[config.mk]
export PLATFORM = ihp-sg13g2
export DESIGN_NAME = mux_sel_arbiter_flat
export DESIGN_NICKNAME = d
export VERILOG_FILES = /design/src/rtl/mux_sel_arbiter_if.sv /design/src/rtl/mux_sel_arbiter.sv /design/src/flat_wrapper.sv
export SDC_FILE = /design/constraint.sdc
export NUM_CORES = 1
export LEC_CHECK = 0
export ABC_CLOCK_PERIOD_IN_PS = 1230
export BUFFER_PORTS_ARGS = -buffer_cell sg13g2_buf_2
export CORE_AREA = 17 17 80 83
export CTS_CLUSTER_DIAMETER = 80
export CTS_CLUSTER_SIZE = 8
export DETAILED_ROUTE_END_ITERATION = 10
export DIE_AREA = 0 0 97 100
export SKIP_LAST_GASP = 1
export SYNTH_ARGS = -nofsm -noshare
export SYNTH_HDL_FRONTEND = slang
export SYNTH_SLANG_ARGS = --single-unit
[constraint.sdc]
create_clock -name clk -period 1.23 [get_ports clk]
set_input_delay 0.0615 -clock clk [delete_from_list [all_inputs] [get_ports clk]]
set_output_delay 0.0615 -clock clk [all_outputs]
set_load 0.1 [all_outputs]
[src/rtl/mux_sel_arbiter_if.sv]
// Handshake bundle between two requesters and the 2:1 mux select arbiter.
// The requester side (master) drives requests and done; the arbiter side
// (slave) returns the grant, mux select, busy and timeout indications.
interface mux_sel_arbiter_if;
   logic req0;
   logic req1;
   logic done;
   logic sel;
   logic gnt0;
   logic gnt1;
   logic busy;
   logic timeout;

   modport master (
      output req0, req1, done,
      input  sel, gnt0, gnt1, busy, timeout
   );

   modport slave (
      input  req0, req1, done,
      output sel, gnt0, gnt1, busy, timeout
   );
endinterface

[src/rtl/mux_sel_arbiter.sv]
// Two-channel round-robin arbiter that owns the select of a downstream 2:1
// mux. Grants are bounded by MAX_HOLD cycles; a grant that ends purely on
// the hold limit raises a one-cycle timeout pulse. All outputs come straight
// from registers so the mux select never sees a combinational input path.
module mux_sel_arbiter #(
   parameter int MAX_HOLD = 15,
   parameter int CNT_W    = 4
) (
   input  logic             clk,
   input  logic             rst,
   mux_sel_arbiter_if.slave bus
);

   localparam logic [1:0] IDLE = 2'd0;
   localparam logic [1:0] GNT0 = 2'd1;
   localparam logic [1:0] GNT1 = 2'd2;

   localparam logic [CNT_W-1:0] HOLD_LIMIT = CNT_W'(MAX_HOLD);
   localparam logic [CNT_W-1:0] CNT_ONE    = CNT_W'(1);

   logic [1:0]       state_q, state_d;
   logic [CNT_W-1:0] cnt_q, cnt_d;
   logic             last_q, last_d;     // channel of the most recent grant
   logic             sel_q, sel_d;
   logic             timeout_q, timeout_d;

   logic own_req, other_req, at_limit, release_grant;
   logic enter, enter_ch;

   // Qualify the current holder: its own request, the competitor, and the release causes.
   always_comb begin
      own_req       = (state_q == GNT1) ? bus.req1 : bus.req0;
      other_req     = (state_q == GNT1) ? bus.req0 : bus.req1;
      at_limit      = (cnt_q >= HOLD_LIMIT);
      release_grant = bus.done || !own_req || at_limit;
   end

   // Next-state logic: arbitration from IDLE, release/hand-off from a grant.
   always_comb begin
      // NOTE: every signal gets a default before the case so no path leaves
      // it unassigned; a missing default here would infer a latch.
      state_d   = state_q;
      cnt_d     = cnt_q;
      last_d    = last_q;
      sel_d     = sel_q;
      timeout_d = 1'b0;
      enter     = 1'b0;
      enter_ch  = 1'b0;

      case (state_q)
         IDLE: begin
            if (bus.req0 && bus.req1) begin
               enter    = 1'b1;
               enter_ch = ~last_q;
            end else if (bus.req0) begin
               enter    = 1'b1;
               enter_ch = 1'b0;
            end else if (bus.req1) begin
               enter    = 1'b1;
               enter_ch = 1'b1;
            end
         end
         GNT0, GNT1: begin
            if (release_grant) begin
               // Pulse only when the limit is the sole reason for the release.
               timeout_d = at_limit && own_req && !bus.done;
               if (other_req) begin
                  enter    = 1'b1;
                  enter_ch = (state_q == GNT0);
               end else begin
                  state_d = IDLE;
                  cnt_d   = '0;
               end
            end else if (cnt_q != '1) begin
               cnt_d = cnt_q + CNT_ONE;
            end
         end
         default: begin
            state_d = IDLE;
            cnt_d   = '0;
         end
      endcase

      // Any grant entry restarts the hold count and steers the mux.
      if (enter) begin
         state_d = enter_ch ? GNT1 : GNT0;
         cnt_d   = CNT_ONE;
         last_d  = enter_ch;
         sel_d   = enter_ch;
      end
   end

   // State registers with synchronous reset; channel 0 wins the first tie.
   always_ff @(posedge clk) begin
      // NOTE: sequential state uses non-blocking assignments so every
      // register samples the pre-edge values regardless of statement order.
      if (rst) begin
         state_q   <= IDLE;
         cnt_q     <= '0;
         last_q    <= 1'b1;
         sel_q     <= 1'b0;
         timeout_q <= 1'b0;
      end else begin
         state_q   <= state_d;
         cnt_q     <= cnt_d;
         last_q    <= last_d;
         sel_q     <= sel_d;
         timeout_q <= timeout_d;
      end
   end

   assign bus.gnt0    = (state_q == GNT0);
   assign bus.gnt1    = (state_q == GNT1);
   assign bus.busy    = (state_q != IDLE);
   assign bus.sel     = sel_q;
   assign bus.timeout = timeout_q;

endmodule

[src/flat_wrapper.sv]
// flat-port wrapper written by rule: the top's interface ports become plain ports
module mux_sel_arbiter_flat 
#(
   parameter int MAX_HOLD = 15,
   parameter int CNT_W    = 4
)
  (clk, rst, bus_req0, bus_req1, bus_done, bus_sel, bus_gnt0, bus_gnt1, bus_busy, bus_timeout);
  mux_sel_arbiter_if bus_i ();
  input  logic clk;
  input  logic rst;
  input wire logic [$bits(bus_i.req0)-1:0] bus_req0;
  input wire logic [$bits(bus_i.req1)-1:0] bus_req1;
  input wire logic [$bits(bus_i.done)-1:0] bus_done;
  output wire logic [$bits(bus_i.sel)-1:0] bus_sel;
  output wire logic [$bits(bus_i.gnt0)-1:0] bus_gnt0;
  output wire logic [$bits(bus_i.gnt1)-1:0] bus_gnt1;
  output wire logic [$bits(bus_i.busy)-1:0] bus_busy;
  output wire logic [$bits(bus_i.timeout)-1:0] bus_timeout;
  assign bus_i.req0 = bus_req0;
  assign bus_i.req1 = bus_req1;
  assign bus_i.done = bus_done;
  assign bus_sel = bus_i.sel;
  assign bus_gnt0 = bus_i.gnt0;
  assign bus_gnt1 = bus_i.gnt1;
  assign bus_busy = bus_i.busy;
  assign bus_timeout = bus_i.timeout;
  mux_sel_arbiter #(.MAX_HOLD(MAX_HOLD), .CNT_W(CNT_W)) u_core (.clk(clk), .rst(rst), .bus(bus_i));
endmodule
Word level (Yosys, flattened, before mapping)
Index checks and enable logic that the tools add are counted.
Word-level totals
  flip-flop bits (word level): 9
  output and inout bits: 5
Operators by class
  bitwise gates (word level): 4
  order comparisons: 1
  mux-type cells: 23
  equal/unequal tests: 10
  $add $sub $neg: 1
  reduce and logical (&&, ||, !) cells: 15
Operator list (number)
  1-bit two-way mux: 12
  4-bit two-way mux: 3
  3-bit AND reduction: 3
  2-bit two-way mux: 4
  4-bit != test, second input constant: 2
  4-bit one-hot mux with 2 select lines: 1
  3-bit by 1-bit != test with 1-bit output, second input constant: 2
  3-bit != test, second input constant: 2
  4-bit by 1-bit adder with 4-bit output, second input constant: 1
  4-bit >= comparator, second input constant: 1
  4-bit by 1-bit != test with 1-bit output, second input constant: 1
  1-bit NOT: 4
  1-bit one-hot mux with 2 select lines: 2
  2-bit one-hot mux with 2 select lines: 1
  2-bit OR reduction: 2
  1-bit logical AND: 3
  3-bit OR reduction: 1
  2-bit by 1-bit equality test with 1-bit output, second input constant: 1
  2-bit equality test, second input constant: 1
  1-bit logical NOT: 2
  2-bit logical NOT: 1
  1-bit logical OR: 2
  2-bit by 1-bit != test with 1-bit output, second input constant: 1
  2-bit nonzero test: 1

Depth between registers and ports, before layout
Gate-level depths: netlist (run 1).
  depth after elaboration: 9
  depth in mapped cells: 5

Worst setup path after synthesis (run 1)
Ideal clock, no wire load.
  path type: reg-to-reg
  from: register u_core.state_q[1]
  to: register u_core.cnt_q[1]
  setup slack: -293 ps
  clock period less this slack: 1523 ps
  buffers on the path: 0
  data required time: 1109 ps
  cell stages (with the launch flop): 6
  arrival time: 1402 ps
  cell sequence: dfrbpq_1 > nor2b_1 > and2_1 > nand2_1 > a21o_1 > nor2_1
Between the ends
  cells in the longest elaborated chain, start to end: 8
  elaborated cells between the ends (all ways): 19
  those cells by class: eq/ne (4); mux (7); bitwise (1); reduce/logical (7)
RTL lines
  from (decl): RTL line mux_sel_arbiter.sv:21  | logic [1:0] state_q, state_d;
  from (signal assigned): RTL line mux_sel_arbiter.sv:104  | state_q <= state_d;
  2-bit equality test (*)
  named net bus_gnt1: RTL line flat_wrapper.sv:16  | output wire logic [$bits(bus_i.gnt1)-1:0] bus_gnt1;
  1-bit two-way mux: RTL line mux_sel_arbiter.sv:32  | own_req = (state_q == GNT1) ? bus.req1 : bus.req0;
  1-bit logical NOT: RTL line mux_sel_arbiter.sv:35  | release_grant = bus.done || !own_req || at_limit;
  1-bit logical OR (2 in a row): RTL line mux_sel_arbiter.sv:35
  1-bit two-way mux: RTL line mux_sel_arbiter.sv:64  | if (release_grant) begin
  1-bit one-hot mux with 2 select lines: RTL line mux_sel_arbiter.sv:50  | case (state_q)
  2-bit OR reduction (no source line)
  to (signal assigned): RTL line mux_sel_arbiter.sv:105  | cnt_q <= cnt_d;
  to (decl): RTL line mux_sel_arbiter.sv:22  | logic [CNT_W-1:0] cnt_q, cnt_d;
Mark *: on every way through the listed nets, which the timed path passes. The rest lies on a longest branch.
A chain may end at the register's enable or synchronous reset.

Worst setup path in the final report (run 1)
  from: register u_core.state_q[0]
  to: register u_core.cnt_q[1]
Between the ends
  cells in the longest elaborated chain, start to end: 8
  elaborated cells between the ends (all ways): 19
  those cells by class: eq/ne (4); mux (7); bitwise (1); reduce/logical (7)
RTL lines (RTL line)
  2-bit equality test: mux_sel_arbiter.sv:32, mux_sel_arbiter.sv:33, mux_sel_arbiter.sv:50
  1-bit two-way mux: mux_sel_arbiter.sv:32
  1-bit logical NOT: mux_sel_arbiter.sv:35
  1-bit logical OR (2 in a row): mux_sel_arbiter.sv:35
  1-bit two-way mux: mux_sel_arbiter.sv:64
  1-bit one-hot mux with 2 select lines: mux_sel_arbiter.sv:50
  2-bit OR reduction (no source line)
Several ways; a longest one is shown, not always the timed one.

==> qor.yml, run 1 <==
ys_ff_latch: 9
insertion_delay_ns: 0.15
maxSlewViolCount: 0
postRouteAntennaNets: 0
path_clk_slew_ns: 0.06
synth.top_cell.area_share: 0.449
startpoint: "u_core.state_q[0]"
crit_fanout: 7
cp-end-kind: "register"
hp-class: "primary input to register"
timing.setup.tns_ns: 0
grt_usage: 0.0255
grt_overflow_total: 0
portBuffers: 9
place_ws_ns: 0.243
post_drt_via_cell_ratio: 5.41
start_util: 0.260
drt_iter0_markers: 66
cts_sinks: 9
num_rows: 16
worstSetupPathType: "register to register"
fill_cells: 267
ys.flop_type: "dfrbpq_1"
antenna_found_initial: 0
fmax_mhz: 992
root_buffer: "buf_2"
ys_warn_count: 1
hold_violations: 0
vias: 487
drv_fanout: 0
crit_arrival_ns: 1.06
r2r-start: "u_core.state_q[0]"
period_needed_ns: 1.01
synth_area_per_cell_sq_um: 14.4
final_common_cell: "buf_2"
cp_cell_sequence: "buf_1 > a22oi_1 > or3_2 > a21oi_1 > xnor2_1 > nor2_1"
multi_input_area_sq_um: 515
layout_common_cells: "12 x buf_2, 9 x nor2_1, 9 x dfrbpq_1, 9 x tiehi, 8 x a21oi_1"
die_area_sq_mm: 0.00970
tightest_slew_ns: 0.215
fin_util: 0.309
die_x_um: 97
slew_headroom: 0.914
p_leak_nw: 164
holdBufCountCts: 0
post-route-period-util: 0.820
crit_slowest_cell: "dfrbpq_1"
max-vdd-ir-drop_v: 0.00369
rsz0062_at_grt: "false"
startpoint_type: "register"
antennaDiodeCount: 0
synth.distinct_cells: 22
syn-instance-count: 68
route.detailed.drc: 0
synth_area_leader_cell: "dfrbpq_1"
powerDensity_mw_per_mm2: 552
ys_seq_area_frac: 0.449
min-delay-start: "bus_done"
nets: 96
synth_area_leaders: "dfrbpq_1 45%, a21oi_1 7.4%, nor2_1 6.7%"
tritoncts: "built"
required_ns: 1.28
dr.pass1.iters: 4
syn_area_sq_um: 982
grt_pass1_wl_um: 2740
fin_ws_ns: 0.222
cts_setup_buffers: 0
slowest_delay_ns: 0.27
cts_htree_levels: 1
dp_cells: 86
status: "complete, no violations"
globalplace.congestion: 0.436
die_h_um: 100
drive_gt1_frac: 0.167
hpwl_um: 1360
ios: 10
drv_cap: 0
taps: 0
clockBufferDepth: 2
grt_max_degree: 9
area_delta_synth_final_pct: 18.7
finClkSkew_ns: 0.00152
regArea_sq_um: 441
coreArea_sq_mm: 0.00377
numCtsBuffers: 3
setup_viol: 0
hold_slack_ns: 0.0575
ctsResizeCount: 0
routed_wl_um: 1660
grt_pass1_vias: 508
layout.cells.non_filler: 90
wl_per_cell_um: 18.5
## registers in the layout, summed over array words and instances (netlist names)
name	cells
u_core.cnt_q	4
u_core.bus.timeout	1
u_core.state_q	2
u_core.last_q	1
u_core.bus.sel	1
## per-stage QoR
step	total power, mW	instance area (sq um)
floorplan	0.504	1040
global placement	0.533	1130
detailed placement	0.533	1130
CTS	0.647	1160
global route	0.665	1160
finish	0.643	1160
## final cells by class
cell class,count,share of cell area
sequential,9,0.379
clock buffer,3,0.0234
inverter,4,0.0187
tie,9,0.0561
clock inverter,1,0.00467
timing repair buffer,10,0.0763
multi-input combinational,54,0.442
## power breakdown
group	internal, mW	switching [mW]
Clock	0.0509	0.0644
Sequential	0.407	0.0101
Combinational	0.0346	0.0753
Total	0.493	0.150
## synth_stat cells (2+ instances only)
| cell type | count |
|---|---|
| a21o_1 | 2 |
| a21oi_1 | 8 |
| a22oi_1 | 3 |
| dfrbpq_1 | 9 |
| inv_1 | 4 |
| nand2_1 | 7 |
| nand2b_1 | 5 |
| nand3_1 | 3 |
| nor2_1 | 9 |
| nor2b_1 | 3 |
| nor3_1 | 2 |
| o21ai_1 | 2 |
| xnor2_1 | 2 |
## worst paths after layout
path                                            to  slack (ns)  cells past startpoint
worst max-delay path               u_core.cnt_q[1]        0.22                      6
worst max register to register     u_core.cnt_q[1]        0.22                      6
worst min-delay path            u_core.bus.timeout        0.06                      2
worst min register to register  u_core.bus.timeout        0.31                      2
## cells by family (layout without fill, tap and decap cells)
family,Yosys count,after routing,share of synthesized area
AND/OR/NAND/NOR,36,36,0.322
AO/OA/AOI/OAI,15,15,0.151
flip-flops,9,9,0.449
multiplexers,1,1,0.0185
other,1,9,0.00739
buffers and inverters,4,18,0.0222
XOR/XNOR,2,2,0.0296
## critical path, delay by kind of cell (launching register included)
kind	cells	cell delay, ns
flip-flops	1	0.27
AND/OR/NAND/NOR	2	0.25
AO/OA/AOI/OAI	2	0.15
buffers and inverters	1	0.12
XOR/XNOR	1	0.11
## per-layer routing
metal	track usage	routed length [um]	part of all wire	vias to the layer above
Metal1	-	-	-	274
Metal2	0.0709	925	0.56	202
Metal3	0.0365	686	0.41	11
Metal4	0	52	0.031	0
Metal5	0	0	0	-
Note: power is estimated with default switching activity, not from simulation.
==> run 2, diff against run 1 <==
- ABC_CLOCK_PERIOD_IN_PS: 1230 -> 850
- clock period: 1.23 -> 0.85 ns (I/O delays scaled with it)
==> qor.yml, run 2 (synthesized netlist as in run 1, its figures left out) <==
hpwl_um: 1580  # +16%
grt_max_degree: 8  # -1
start_util: 0.260  # unchanged
drt_iter0_markers: 40  # -39%
postRouteAntennaNets: 0  # unchanged
r2r-end: "u_core.cnt_q[1]"
violations: "negative setup slack"
crit_arrival_ns: 0.95  # -0.11 ns
setup_viol: 8  # +8
grt_usage: 0.0319  # +0.00635
grt_pass1_wl_um: 3350  # +22%
layout_common_cells: "17 x buf_1, 13 x buf_2, 9 x tiehi, 6 x nor2_2"
hold_slack_ns: 0.0476  # -0.00990 ns
reg2reg_depth: 6  # unchanged
p_leak_nw: 152  # -7.3%
fmax_mhz: 1100  # +11%
die_h_um: 100  # unchanged
final_common_cell: "buf_1"
powerDensity_mw_per_mm2: 683  # +24%
slowest_delay_ns: 0.22  # -0.05 ns
portBuffers: 9  # unchanged
die_x_um: 97  # unchanged
tritoncts: "built"
cp_cell_sequence: "buf_8 > or2_1 > nor3_2 > a21oi_2 > a21o_2 > nor2_2"
antenna_found_initial: 0  # unchanged
whs_endpoint: "u_core.bus.timeout"
routed_wl_um: 2030  # +22%
crit_slowest_cell: "dfrbpq_2"
globalplace.congestion: 0.451  # +3.5%
post_drt_via_cell_ratio: 5.21  # -3.7%
timing.setup.tns_ns: -0.192  # -0.192 ns
area_delta_synth_final_pct: 46.6
drive_gt1_frac: 0.355  # +0.188
fin_ws_ns: -0.0577  # -0.279 ns
cp-end-kind: "register"
reg.largest.list: "u_core.cnt_q (4), u_core.state_q (2)"
worstSetupPathType: "register to register"
max-vdd-ir-drop_v: 0.00467  # +27%
largest-register: "u_core.cnt_q"
taps: 0  # unchanged
tightest_slew_ns: 0.215  # -0.0000865 ns
largest_reg_flops: 4  # unchanged
grt_pass1_vias: 575  # +13%
dr.pass1.iters: 4  # unchanged
post-route-period-util: 1.07  # +0.248
maxSlewViolCount: 0  # unchanged
route.detailed.drc: 0  # unchanged
startpoint_type: "register"
nets: 116  # +21%
status: "complete, but fails checks"
hold_depth: 2  # unchanged
cts_sinks: 9  # unchanged
num_rows: 16  # unchanged
drv_cap: 0  # unchanged
hold_violations: 0  # unchanged
antennaDiodeCount: 0  # unchanged
ios: 10  # unchanged
root_buffer: "buf_2"
regToRegSetupSlack_ns: -0.06  # -0.28 ns
min-delay-start: "bus_done"
path_clk_slew_ns: 0.06  # about the same
coreArea_sq_mm: 0.00377  # unchanged
crit_fanout: 7  # unchanged
vias: 573  # +18%
r2r-start: "u_core.state_q[0]"
insertion_delay_ns: 0.16  # about the same
grt_overflow_total: 0  # unchanged
postLayoutCellArea_sq_mm: 0.00144  # +24%
period_needed_ns: 0.908  # -0.101 ns
wl_per_cell_um: 18.4  # -0.38%
clockBufferDepth: 2  # unchanged
finClkSkew_ns: 0.00555  # +0.00403 ns
placed_area_sq_mm: 0.00124  # +9.1%
drv_fanout: 0  # unchanged
slew_headroom: 0.914  # about the same
required_ns: 0.89  # -0.39 ns
rsz0062_at_grt: "true"
die_area_sq_mm: 0.00970  # unchanged
numCtsBuffers: 3  # unchanged
cts_htree_levels: 1  # unchanged
hp-class: "primary input to register"
## run 2: changes by cell type in the layout (fill, tap and decap cells not counted), moves of 4 or more
| cell | delta |
|---|---|
| nor2_2 | +5 |
| buf_1 | +16 |
| nor2_1 | -5 |
| dfrbpq_1 | -4 |
| dfrbpq_2 | +4 |
## run 2: layout make-up
type / count / area, sq um
fillers: 251 / 2340
multi-input cells: 54 / 586
flip-flops and latches: 9 / 448
repair buffers: 30 / 285
tie cells: 9 / 65.3
clock buffers: 3 / 27.2
inverters: 4 / 21.8
clock inverters: 1 / 5.44
## run 2: routing by layer
layer	wire length [um]	global-route usage	share of wire
Metal5	1	0	0.00049
Metal4	116	0.00107	0.057
Metal3	797	0.0418	0.39
Metal2	1110	0.0927	0.55
## run 2: where the power goes
part	switching, mW	internal (mW)
Clock	0.0898	0.0736
Sequential	0.0104	0.593
Combinational	0.132	0.0839
## run 2: stage by stage
| step | instances | utilization | setup WS, ns | power [mW] |
|---|---|---|---|---|
| final | 110 | 0.381 | -0.0577 | 0.983 |
| after CTS | 108 | 0.351 | -0.0538 | 0.962 |
| after detailed placement | 99 | 0.327 | -0.0915 | 0.789 |
| after global placement | 99 | 0.327 | -0.0344 | 0.786 |
| after floorplan | 76 | - | -0.287 | 0.733 |
| after global routing | 110 | 0.381 | -0.118 | 1.02 |
## run 2: critical path, delay by kind of cell (launching register included)
kind / cells / cell delay, ns
buffers and inverters: 1 / 0.09
flip-flops: 1 / 0.22
AO/OA/AOI/OAI: 2 / 0.21
AND/OR/NAND/NOR: 3 / 0.26
## run 2: what timing repair did
action / 4_1_cts / 5_1_grt
resized for setup: 5 / 20
hold buffers: 0 / 0
endpoints found under the setup margin: 11 / 12
setup buffers: 5 / 2
pin swaps: 8 / 5
## run 2: worst max-delay path by stage
stage                      start              end  slack (ns)  cells past startpoint
2_1_floorplan  u_core.state_q[1]  u_core.cnt_q[1]       -0.29                      5
3_3_place_gp   u_core.state_q[0]  u_core.cnt_q[2]       -0.03                      6
3_5_place_dp   u_core.state_q[0]  u_core.cnt_q[1]       -0.09                      6
4_1_cts        u_core.state_q[0]  u_core.cnt_q[1]       -0.05                      6
5_1_grt        u_core.state_q[1]  u_core.cnt_q[1]       -0.12                      6
6_report       u_core.state_q[0]  u_core.cnt_q[1]       -0.06                      6
==> run 3, diff against run 2 <==
- ABC_CLOCK_PERIOD_IN_PS: 850 -> 1000
- clock period: 0.85 -> 1 ns (I/O delays scaled with it)
==> qor.yml, run 3 (synthesized netlist as in run 1, its figures left out) <==
dr.pass1.iters: 4  # unchanged
timing.setup.tns_ns: 0  # +0.192 ns
drv_cap: 0  # unchanged
root_buffer: "buf_2"
hpwl_um: 1380  # -13%
wl_metal2_um: 943  # -15%
fin_ws_ns: 0.0515  # +0.109 ns
worstSetupPathType: "register to register"
p_leak_nw: 163  # +7.2%
setup_viol: 0  # -8
ios: 10  # unchanged
layout.cells.non_filler: 92  # -16%
antennaDiodeCount: 0  # unchanged
dr_wl_metal3_um: 702  # -12%
vias: 516  # -9.9%
slew_headroom: 0.914  # about the same
rsz0062_at_grt: "true"
die_area_sq_mm: 0.00970  # unchanged
cts_htree_levels: 1  # unchanged
min-delay-start: "bus_done"
crit_arrival_ns: 0.98  # +0.03 ns
die_h_um: 100  # unchanged
grt_usage: 0.0262  # -0.00568
status: "complete, no violations"
area_delta_synth_final_pct: 21.4
routed_wl_um: 1670  # -17%
period_needed_ns: 0.949  # +0.0408 ns
num_rows: 16  # unchanged
post-route-period-util: 0.949  # -0.119
globalplace.congestion: 0.436  # -3.4%
startpoint: "u_core.cnt_q[3]"
slowest_delay_ns: 0.21  # about the same
drive_gt1_frac: 0.196  # -0.159
post_drt_via_cell_ratio: 5.61  # +7.7%
cp-end-kind: "register"
start_util: 0.260  # unchanged
cts_sinks: 9  # unchanged
clockBufferDepth: 2  # unchanged
numCtsBuffers: 3  # unchanged
route.detailed.drc: 0  # unchanged
drv_fanout: 0  # unchanged
startpoint_type: "register"
crit_slowest_cell: "dfrbpq_1"
crit_fanout: 5  # -2
tightest_slew_ns: 0.215  # -0.000736 ns
place_ws_ns: 0.0740  # +0.165 ns
grt_overflow_total: 0  # unchanged
largest_reg_flops: 4  # unchanged
reg.largest.list: "u_core.cnt_q (4), u_core.state_q (2)"
final_common_cell: "buf_2"
postLayoutCellArea_sq_mm: 0.00119  # -17%
wl_per_cell_um: 18.2  # -1.2%
grt_max_degree: 9  # +1
drt_iter0_markers: 44  # +10%
tritoncts: "built"
hold_violations: 0  # unchanged
hp-class: "primary input to register"
portBuffers: 9  # unchanged
placed_area_sq_mm: 0.00114  # -7.3%
coreArea_sq_mm: 0.00377  # unchanged
grt_pass1_vias: 549  # -4.5%
path_clk_slew_ns: 0.06  # about the same
max-vdd-ir-drop_v: 0.00349  # -25%
taps: 0  # unchanged
finClkSkew_ns: 0.00368  # -0.00187 ns
fmax_mhz: 1050  # -4.3%
postRouteAntennaNets: 0  # unchanged
powerDensity_mw_per_mm2: 666  # -2.4%
holdBufCountCts: 0  # unchanged
largest-register: "u_core.cnt_q"
dp_cells: 87  # -12%
die_x_um: 97  # unchanged
maxSlewViolCount: 0  # unchanged
nets: 98  # -16%
metal4_length_um: 28  # -76%
insertion_delay_ns: 0.16  # about the same
grt_pass1_wl_um: 2870  # -14%
r2r-start: "u_core.cnt_q[3]"
required_ns: 1.03  # +0.14 ns
hold_slack_ns: 0.0460  # -0.00152 ns
antenna_found_initial: 0  # unchanged
cp_cell_sequence: "and4_1 > nor2_2 > mux2_1 > a21o_1 > a21oi_1"
layout_common_cells: "11 x buf_2, 9 x nor2_1, 9 x tiehi, 8 x a21oi_1, 7 x dfrbpq_1"
-- run 3: changes by cell type in the layout (fill, tap and decap cells not counted), moves of 3 or more --
cell,before,now
buf_1,17,3
nor2_1,4,9
nor2_2,6,1
a21oi_1,5,8
a21oi_2,3,0
buf_8,3,0
-- run 3: timing repair --
action                                  CTS  global route
gates resized for setup                   0             2
endpoints found under the setup margin    0             4
setup buffers                             0             1
-- run 3: layer usage --
metal,up-vias,part of all wire,track usage
Metal1,277,-,-
Metal2,229,0.56,0.0719
Metal3,10,0.42,0.0380
Metal4,0,0.017,0
Metal5,-,0,0
-- run 3: worst paths after layout --
path / to / slack, ns / cells after the start
max reg2reg: u_core.state_q[1] / 0.05 / 5
min: u_core.bus.timeout / 0.05 / 2
max: u_core.state_q[1] / 0.05 / 5
min reg2reg: u_core.bus.timeout / 0.32 / 2
-- run 3: worst max-delay path: cells and delay by family, from the launching register on --
kind / cells / cell delay, ns
flops: 1 / 0.21
simple gates: 2 / 0.26
mux: 1 / 0.13
compound gates: 2 / 0.23
-- run 3: area by class of cell --
class	count	area, sq um
clock buffers	3	27.2
clock inverters	1	5.44
fillers	265	2580
inverters	4	21.8
multi-input cells	54	519
flip-flops and latches	9	445
tie cells	9	65.3
repair buffers	12	109
-- run 3: report_power, final --
part | internal [mW] | switching, mW | total [mW]
clock network | 0.0626 | 0.0788 | 0.142
logic | 0.0455 | 0.0958 | 0.141
registers | 0.502 | 0.00946 | 0.512
-- run 3: through the flow --
stage / power [mW] / util
after detailed placement: 0.658 / 0.303
after CTS: 0.800 / 0.312
after global placement: 0.659 / 0.303
after global routing: 0.833 / 0.316
final: 0.794 / 0.316
after floorplan: 0.622 / -
